<file path="src/rtl/popcount_window_accumulator_if.sv">
// Handshake bundle between the popcount stage, the window accumulator and the
// downstream display/IO register.
interface popcount_window_accumulator_if #(
  parameter int SUM_W = 7,
  parameter int IDX_W = 6
);
  logic             start;
  logic [4:0]       cnt_onehot;
  logic             in_valid;
  logic             in_ready;
  logic             out_valid;
  logic             out_ready;
  logic [SUM_W-1:0] sum;
  logic [2:0]       peak;
  logic             onehot_err;
  logic [IDX_W-1:0] sample_idx;
  logic             busy;

  modport master (
    output start, cnt_onehot, in_valid, out_ready,
    input  in_ready, out_valid, sum, peak, onehot_err, sample_idx, busy
  );

  modport slave (
    input  start, cnt_onehot, in_valid, out_ready,
    output in_ready, out_valid, sum, peak, onehot_err, sample_idx, busy
  );
endinterface

</file>
<file path="src/rtl/popcount_window_accumulator.sv">
// Sums WINDOW one-hot popcount samples, tracks the peak count and flags
// malformed samples, then offers the result on a valid/ready handshake.
module popcount_window_accumulator #(
  parameter int WINDOW = 16,
  parameter int SUM_W  = 7,
  parameter int IDX_W  = 6
) (
  input  logic clk,
  input  logic rst_n,  // active-high despite the name
  popcount_window_accumulator_if.slave bus
);

  typedef enum logic [1:0] {
    ST_IDLE  = 2'd0,
    ST_ACCUM = 2'd1,
    ST_DONE  = 2'd2
  } state_t;

  localparam logic [IDX_W:0] WIN_CNT = (IDX_W + 1)'(WINDOW);

  state_t           state_q, state_d;
  logic [SUM_W-1:0] sum_q, sum_d;
  logic [2:0]       peak_q, peak_d;
  logic             err_q, err_d;
  logic [IDX_W-1:0] idx_q, idx_d;

  logic [2:0]       weight;
  logic             malformed;
  logic             accept;
  logic [IDX_W:0]   idx_inc;
  logic             last_sample;

  // Anything other than exactly one set bit decodes to weight 0 and is flagged.
  always_comb begin
    // NOTE: every variable gets a default first so no latch is inferred.
    weight    = 3'd0;
    malformed = 1'b0;
    case (bus.cnt_onehot)
      5'b00001: weight = 3'd0;
      5'b00010: weight = 3'd1;
      5'b00100: weight = 3'd2;
      5'b01000: weight = 3'd3;
      5'b10000: weight = 3'd4;
      default:  malformed = 1'b1;
    endcase
  end

  assign accept      = bus.in_valid && (state_q == ST_ACCUM);
  assign idx_inc     = {1'b0, idx_q} + (IDX_W + 1)'(1);
  assign last_sample = (idx_inc == WIN_CNT);

  always_comb begin
    state_d = state_q;
    sum_d   = sum_q;
    peak_d  = peak_q;
    err_d   = err_q;
    idx_d   = idx_q;
    case (state_q)
      ST_IDLE: begin
        if (bus.start) begin
          state_d = ST_ACCUM;
          sum_d   = '0;
          peak_d  = '0;
          err_d   = 1'b0;
          idx_d   = '0;
        end
      end
      ST_ACCUM: begin
        if (accept) begin
          sum_d  = sum_q + SUM_W'(weight);
          peak_d = (weight > peak_q) ? weight : peak_q;
          err_d  = err_q | malformed;
          idx_d  = idx_inc[IDX_W-1:0];
          if (last_sample) state_d = ST_DONE;
        end
      end
      ST_DONE: begin
        // Results stay frozen until the consumer takes them; a start in the
        // same cycle opens the next window without passing through IDLE.
        if (bus.out_ready) begin
          if (bus.start) begin
            state_d = ST_ACCUM;
            sum_d   = '0;
            peak_d  = '0;
            err_d   = 1'b0;
            idx_d   = '0;
          end else begin
            state_d = ST_IDLE;
          end
        end
      end
      default: state_d = ST_IDLE;
    endcase
  end

  always_ff @(posedge clk or posedge rst_n) begin
    if (rst_n) begin
      state_q <= ST_IDLE;
      sum_q   <= '0;
      peak_q  <= '0;
      err_q   <= 1'b0;
      idx_q   <= '0;
    end else begin
      // NOTE: non-blocking so every flop updates from the same pre-edge values.
      state_q <= state_d;
      sum_q   <= sum_d;
      peak_q  <= peak_d;
      err_q   <= err_d;
      idx_q   <= idx_d;
    end
  end

  // Handshake flags decode straight from the state register: no input-to-output path.
  assign bus.in_ready   = (state_q == ST_ACCUM);
  assign bus.out_valid  = (state_q == ST_DONE);
  assign bus.busy       = (state_q != ST_IDLE);
  assign bus.sum        = sum_q;
  assign bus.peak       = peak_q;
  assign bus.onehot_err = err_q;
  assign bus.sample_idx = idx_q;

endmodule

</file>
<file path="src/flat_wrapper.sv">
// flat-port wrapper written by rule: the top's interface ports become plain ports
module popcount_window_accumulator_flat 
#(
  parameter int WINDOW = 16,
  parameter int SUM_W  = 7,
  parameter int IDX_W  = 6
)
  (clk, rst_n, bus_start, bus_cnt_onehot, bus_in_valid, bus_out_ready, bus_in_ready, bus_out_valid, bus_sum, bus_peak, bus_onehot_err, bus_sample_idx, bus_busy);
  popcount_window_accumulator_if #(.SUM_W(SUM_W), .IDX_W(IDX_W)) bus_i ();
  input  logic clk;
  input  logic rst_n;
  input wire logic [$bits(bus_i.start)-1:0] bus_start;
  input wire logic [$bits(bus_i.cnt_onehot)-1:0] bus_cnt_onehot;
  input wire logic [$bits(bus_i.in_valid)-1:0] bus_in_valid;
  input wire logic [$bits(bus_i.out_ready)-1:0] bus_out_ready;
  output wire logic [$bits(bus_i.in_ready)-1:0] bus_in_ready;
  output wire logic [$bits(bus_i.out_valid)-1:0] bus_out_valid;
  output wire logic [$bits(bus_i.sum)-1:0] bus_sum;
  output wire logic [$bits(bus_i.peak)-1:0] bus_peak;
  output wire logic [$bits(bus_i.onehot_err)-1:0] bus_onehot_err;
  output wire logic [$bits(bus_i.sample_idx)-1:0] bus_sample_idx;
  output wire logic [$bits(bus_i.busy)-1:0] bus_busy;
  assign bus_i.start = bus_start;
  assign bus_i.cnt_onehot = bus_cnt_onehot;
  assign bus_i.in_valid = bus_in_valid;
  assign bus_i.out_ready = bus_out_ready;
  assign bus_in_ready = bus_i.in_ready;
  assign bus_out_valid = bus_i.out_valid;
  assign bus_sum = bus_i.sum;
  assign bus_peak = bus_i.peak;
  assign bus_onehot_err = bus_i.onehot_err;
  assign bus_sample_idx = bus_i.sample_idx;
  assign bus_busy = bus_i.busy;
  popcount_window_accumulator #(.WINDOW(WINDOW), .SUM_W(SUM_W), .IDX_W(IDX_W)) u_core (.clk(clk), .rst_n(rst_n), .bus(bus_i));
endmodule
</file>
<file path="config.mk">
export PLATFORM = ihp-sg13g2
export DESIGN_NAME = popcount_window_accumulator_flat
export DESIGN_NICKNAME = d
export VERILOG_FILES = /design/src/rtl/popcount_window_accumulator_if.sv /design/src/rtl/popcount_window_accumulator.sv /design/src/flat_wrapper.sv
export SDC_FILE = /design/constraint.sdc
export NUM_CORES = 1
export LEC_CHECK = 0
export ABC_AREA = 0
export BUFFER_PORTS_ARGS = -buffer_cell sg13g2_buf_2
export CAP_MARGIN = 20
export CORE_MARGIN = 35
export CORE_UTILIZATION = 35
export DETAILED_ROUTE_END_ITERATION = 7
export GPL_TIMING_DRIVEN = 0
export PLACE_DENSITY = 0.57
export SLEW_MARGIN = 15
export SYNTH_ARGS = -nofsm -noshare
export SYNTH_HDL_FRONTEND = slang
export SYNTH_SLANG_ARGS = --single-unit
export TNS_END_PERCENT = 30
</file>
<file path="constraint.sdc">
create_clock -name clk -period 2.7 [get_ports clk]
set_input_delay 0.27 -clock clk [delete_from_list [all_inputs] [get_ports clk]]
set_output_delay 0.27 -clock clk [all_outputs]
set_load 0.01 [all_outputs]
</file>
==> impl_results.md, run 1 <==
- Final setup fails: 0
- Critical path class: reg2reg
- Wire length per cell: 26.0 µm
- Setup Fix Bufs, Post-CTS: 0
- Num rows: 19
- Synthesized net count: 134
- Aggregate routed wire length: 4.23 mm
- Hold crit path type: in2reg
- Initial antenna violation count: 0
- Total grt overflow: 0
- Post-DP HPWL: 3.48 mm
- Max frequency: 687 MHz
- Worst Reg-to-Reg Cells: 6
- Largest net degree at the start of global routing: 9
- Clk sinks: 19
- Root buf cell: buf_4
- Port Buf Inserts: 29
- Syn-to-layout area delta: 18.8%
- Max Cap Viol: 0
- TritonCTS buffer count: 5
- P per Cell Area: 385 mW/mm²
- Required @ worst endpoint: 2.77 ns
- Slack of the worst reg-to-reg path: 1.25 ns
- Hold buffers post-CTS: 0
- DIE WIDTH: 145 µm
- Ys Warns: 1
- Number of synthesized register bits: 19
- Core Region: 0.00538 mm²
- DR iter-0 viols: 41
- Clock Tree Buf Depth: 2
- # DRC: 0
- CTS tree: built
- PostCTS Resize Cnt: 0
- HP Start: bus_out_ready
- Period utilization: 53.9%
- Clk_skew: 0.00178 ns
- Final net count: 174
- Number of global-route vias before repair: 991
- CTS clock-pin slew for the worst setup and hold paths: 0.04 ns
- Hold path cells: 3
- Leakage: 198 nW
- # diodes: 0
- Final slew viol count: 0
- Mapped Area: 0.00196 mm²
- CP max FO: 7
- Final RePlAce weighted congestion: 0.504
- I/O pin count: 30
- FF-to-FF End: u_core.bus.sample_idx[5]
- Worst Hold End: u_core.state_q[1]
- Hold Vio Cnt, Final: 0
- DRT antenna net count: 0
- Pins over their fanout limit: 0
- Final core utilization: 43.4%
- Crit start category: flop
- Via count: 946
- Commonest non-fill, non-tap cell in the layout: buf_2
- Final setup TNS: 0 ns
- Worst-Margin Slew: 0.408 ns
- Drt first pass iters: 4
- VDD IR-drop max: 6.35 mV
- Origin of the critical flop-to-flop path: u_core.state_q[0]
- Slew HR: 83.7%
- Mean post-synth cell area: 15.8 µm²
- Synth cell types: 27
- Cell area after placement: 0.00226 mm²
- Tap Count: 0
- Crit end category: flop
- Tmin final: 1.45 ns
- Dpl cells: 157
- Layout cell share with drive strength beyond 1: 23.3%
- Initial Utilization: 36.5%
- Vias per std cell: 5.80
- Most frequent cells in the layout: buf_2 (29), dfrbpq_1 (19), nor2_1 (18)
- GR Util All Layers: 2.73%
- Final Cell Area: 0.00234 mm²
- Hold WS: 0.281 ns
- CP Data Arrival Time: 1.52 ns
- Synth Instances: 124
- Post-route insts no fill: 163
- Status: finished clean
- First-pass GRT wire length: 6.44 mm
- DIE HEIGHT: 145 µm
- Worst skew pair latency: 0.18 ns
- Htree depth: 2
- Post-synthesis sequential area ratio: 47.4%
- RSZ-0062 raised after global routing: false
- Full die area: 0.0210 mm²
## logic make-up after synthesis
group | after synthesis | synth area share [%]
xor+xnor | 10 | 7.39
flops | 19 | 47.4
mux | 5 | 4.62
simple gates | 57 | 26.2
buf+inv | 10 | 2.86
compound gates | 23 | 11.5
## worst max-delay path: stages (launching register included)
cell	delay, ns
dfrbpq_1	0.22
nand3b_1	0.26
o21ai_1	0.28
and2_2	0.24
nand4_1	0.15
xor2_1	0.13
nor2_1	0.05
## layout make-up
cell class	instances	area, µm²
Buffer	1	7.26
Fill cell	345	3040
Multi-Input combinational cell	95	978
Sequential cell	19	931
Clock inverter	1	5.44
Clock buffer	5	72.6
Inverter	9	49.0
Timing Repair Buffer	33	292
## worst max path at each step
stage                 startpoint                       end  slack, ns  cells past startpoint
6_report       u_core.state_q[0]  u_core.bus.sample_idx[5]       1.25                      6
5_1_grt        u_core.state_q[0]  u_core.bus.sample_idx[5]       1.14                      6
4_1_cts        u_core.state_q[0]  u_core.bus.sample_idx[5]       1.23                      6
3_5_place_dp        bus_in_valid  u_core.bus.sample_idx[5]       1.13                      7
3_3_place_gp        bus_in_valid  u_core.bus.sample_idx[5]       1.19                      7
2_1_floorplan       bus_in_valid  u_core.bus.sample_idx[5]       1.49                      6
## registers in the layout (all words and copies together) (netlist names)
| name | cells |
|---|---|
| u_core.bus.sum | 7 |
| u_core.state_q | 2 |
| u_core.bus.sample_idx | 6 |
| u_core.bus.onehot_err | 1 |
| u_core.bus.peak | 3 |
## through the flow
| stage | power, mW | setup slack, ns |
|---|---|---|
| finish | 0.900 | 1.25 |
| global route | 0.955 | 1.14 |
| CTS | 0.917 | 1.23 |
| detailed placement | 0.784 | 1.13 |
| global placement | 0.773 | 1.19 |
| floorplan | 0.666 | 1.49 |
## cell usage after synthesis (all sizes together)
library cell / instances / area, µm²
nor3: 2 / 18.1
mux2: 5 / 90.7
or2: 3 / 27.2
nand2b: 8 / 72.6
a221oi: 1 / 14.5
a21o: 1 / 12.7
nand3b: 1 / 12.7
inv: 9 / 49.0
and2: 3 / 29.0
o21ai: 10 / 90.7
nor2b: 5 / 45.4
nor4: 4 / 65.3
dfrbpq: 19 / 931
xor2: 4 / 58.1
buf: 1 / 7.26
or3: 1 / 12.7
or4: 1 / 14.5
a22oi: 2 / 21.7
nor2: 18 / 131
nand2: 8 / 58.1
nand3: 2 / 18.1
a21oi: 9 / 87.1
xnor2: 6 / 87.1
nand4: 1 / 10.9
## report_power, final
part | internal (mW) | switching, mW
sequential | 0.489 | 0.0445
clock | 0.0691 | 0.0616
combinational | 0.111 | 0.124
## metal layers
layer	track usage [%]	wire [µm]
Metal2	6.62	2340
Metal3	4.53	1860
Metal4	0	26
Metal5	0	5
Power figures use the tool's default switching activity.
==> run 2, diff against run 1 <==
--- a/config.mk
+++ b/config.mk
@@ -5,14 +5,14 @@
 export SDC_FILE = /design/constraint.sdc
 export NUM_CORES = 1
 export LEC_CHECK = 0
-export ABC_AREA = 0
+export ABC_AREA = 1
 export BUFFER_PORTS_ARGS = -buffer_cell sg13g2_buf_2
 export CAP_MARGIN = 20
 export CORE_MARGIN = 35
 export CORE_UTILIZATION = 35
 export DETAILED_ROUTE_END_ITERATION = 7
 export GPL_TIMING_DRIVEN = 0
-export PLACE_DENSITY = 0.57
+export PLACE_DENSITY = 0.59
 export SLEW_MARGIN = 15
 export SYNTH_ARGS = -nofsm -noshare
 export SYNTH_HDL_FRONTEND = slang
==> constraint.sdc (replaced) <==
create_clock -name clk -period 1.3 [get_ports clk]
set_input_delay 0.13 -clock clk [delete_from_list [all_inputs] [get_ports clk]]
set_output_delay 0.13 -clock clk [all_outputs]
set_load 0.01 [all_outputs]
==> impl_results.md, run 2 <==
- Status: finished clean
- Pins over their fanout limit: 0
- Total grt overflow: 0
- DIE WIDTH: 145 µm
- DRT antenna net count: 0
- Worst setup slack after layout: 0.111 ns
- Most area-consuming cells after synthesis: dfrbpq_1 (47%), nand2_1 (7.6%), nor2_1 (5.8%)
- Hold Vio Cnt, Final: 0
- Ys Warns: 1
- Syn-to-layout area delta: 21.2%
- Critical Path, Cell by Cell: inv_4 -> nor2_2 -> inv_4 -> o21ai_1 -> nor2_1 -> nor2_2 -> nor2_2 -> nand2_1 -> inv_2 -> o21ai_1 -> a21oi_1
- Num rows: 19
- Max frequency: 841 MHz
- Wire length per cell: 23.3 µm
- Leakage: 195 nW
- Final Cell Area: 0.00242 mm²
- Pre-CTS setup slack: -0.0555 ns
- Max reg flops: 7
- Hold WS: 0.176 ns
- Critical path class: reg2reg
- Root buf cell: buf_4
- Metal4 WL: 64 µm
- Tap Count: 0
- Synthesized net count: 152
- Post-synthesis sequential area ratio: 46.7%
- Mapped Area: 0.00199 mm²
- Slowest-stage cell, CP: dfrbpq_2
- Crit end category: flop
- Max stage delay on crit path: 0.21 ns
- Via count: 998
- Max Cap Viol: 0
- I/O pin count: 30
- Crit path top cell by count: nor2_2
- Commonest non-fill, non-tap cell in the layout: buf_2
- Initial Utilization: 36.8%
- Worst-Margin Slew: 0.262 ns
- CP max FO: 6
- CTS tree: built
- Synth top area share: 46.7%
- DIE HEIGHT: 145 µm
- Initial antenna violation count: 0
- Post-route insts no fill: 187
- Core Region: 0.00541 mm²
- GR Util All Layers: 2.82%
- Required @ worst endpoint: 1.36 ns
- DR iter-0 viols: 52
- Post-DP HPWL: 3.70 mm
- Slew HR: 89.5%
- Crit start category: flop
- First-pass GRT wire length: 6.68 mm
- Htree depth: 2
- Count leader, synth: nand2_1
- Full die area: 0.0212 mm²
- Predominant post-synthesis flop cell: dfrbpq_1
- Worst skew pair latency: 0.18 ns
- Synth Instances: 142
- Clk sinks: 19
- Final setup fails: 0
- Aggregate routed wire length: 4.35 mm
- Layout cell share with drive strength beyond 1: 32.1%
- TritonCTS buffer count: 5
- Vias per std cell: 5.34
- Port Buf Inserts: 29
- Dpl cells: 174
- Wire length on Metal2: 2.34 mm
- Number of global-route vias before repair: 1,021
- Period utilization: 91.4%
- Tmin final: 1.19 ns
- Largest net degree at the start of global routing: 9
- Synth cell types: 22
- VDD IR-drop max: 9.44 mV
- Cell area after placement: 0.00228 mm²
- Hold crit path type: in2reg
- # DRC: 0
- Clock Tree Buf Depth: 2
- Commonest cells post-synth: nand2_1 (21), dfrbpq_1 (19), nor2_1 (16)
- Final net count: 198
- Final RePlAce weighted congestion: 0.521
- P per Cell Area: 790 mW/mm²
- Routed wl Metal3: 1.94 mm
- Number of synthesized register bits: 19
- Mean post-synth cell area: 14.0 µm²
- # diodes: 0
- Drt first pass iters: 4
- Final slew viol count: 0
- Clk_skew: 0.00231 ns
- CTS clock-pin slew for the worst setup and hold paths: 0.04 ns
- CP Data Arrival Time: 1.25 ns
- Most frequent cells in the layout: buf_2 (30), nand2_1 (21), dfrbpq_1 (17)
- Post-synth top area cell: dfrbpq_1
run 2: what timing repair did:
| action | CTS | global route |
|---|---|---|
| resized for setup | 0 | 3 |
| hold buffers | 0 | 0 |
| setup buffers | 0 | 7 |
| endpoints found under the setup margin | 0 | 12 |
run 2: power by group:
group | internal [mW] | switching [mW] | total [mW]
registers | 0.978 | 0.0679 | 1.05
clock network | 0.143 | 0.125 | 0.268
logic | 0.245 | 0.351 | 0.595
total | 1.37 | 0.543 | 1.91
run 2: worst max-delay path, delay by kind of cell (launching register included):
family / cells / cell delay (ns)
simple gates: 5 / 0.50
buf+inv: 3 / 0.13
flops: 1 / 0.21
compound gates: 3 / 0.23
run 2: cell type report:
type                            instances  area, µm²
Sequential cell                        19        934
Fill cell                             348       3000
Multi-Input combinational cell        101        913
Clock inverter                          1       5.44
Inverter                               21        140
Timing Repair Buffer                   39        337
Buffer                                  1       14.5
Clock buffer                            5       72.6
run 2: kinds of logic (layout without fill, tap and decap cells):
family,after synthesis,count (layout),share of synthesized area (%)
AOI/OAI and AO/OA,20,20,9.55
xor gates and xnor gates,3,3,2.18
buffers and inverters,22,67,7.55
DFF,19,19,46.7
and+or+nand+nor,78,78,34.0
run 2: metal layers:
layer / GRT usage (%) / vias to the layer above / share of wire (%)
Metal1: - / 560 / -
Metal2: 6.57 / 422 / 54
Metal3: 4.87 / 16 / 45
Metal4: 0 / 0 / 1.5
Metal5: 0 / - / 0
run 2: per-stage QoR:
stage               util (%)   TNS, ns  power (mW)
finish                  44.7         0        1.91
global route            44.7  -0.00778        2.04
CTS                     43.5         0        1.89
detailed placement      42.1   -0.0555        1.62
global placement        41.7         0        1.60
floorplan                  -         0        1.39
run 2: final timing paths:
path / from / end / slack (ns) / depth (start not counted)
max: u_core.state_q[0] / u_core.bus.sample_idx[5] / 0.11 / 11
max reg2reg: u_core.state_q[0] / u_core.bus.sample_idx[5] / 0.11 / 11
min in group asynchronous: rst_n / u_core.state_q[0] / 0.31 / 3
max in group asynchronous: rst_n / u_core.bus.sample_idx[2] / 0.60 / 4
min: bus_out_ready / u_core.state_q[1] / 0.18 / 4
min reg2reg: u_core.bus.onehot_err / u_core.bus.onehot_err / 0.30 / 2
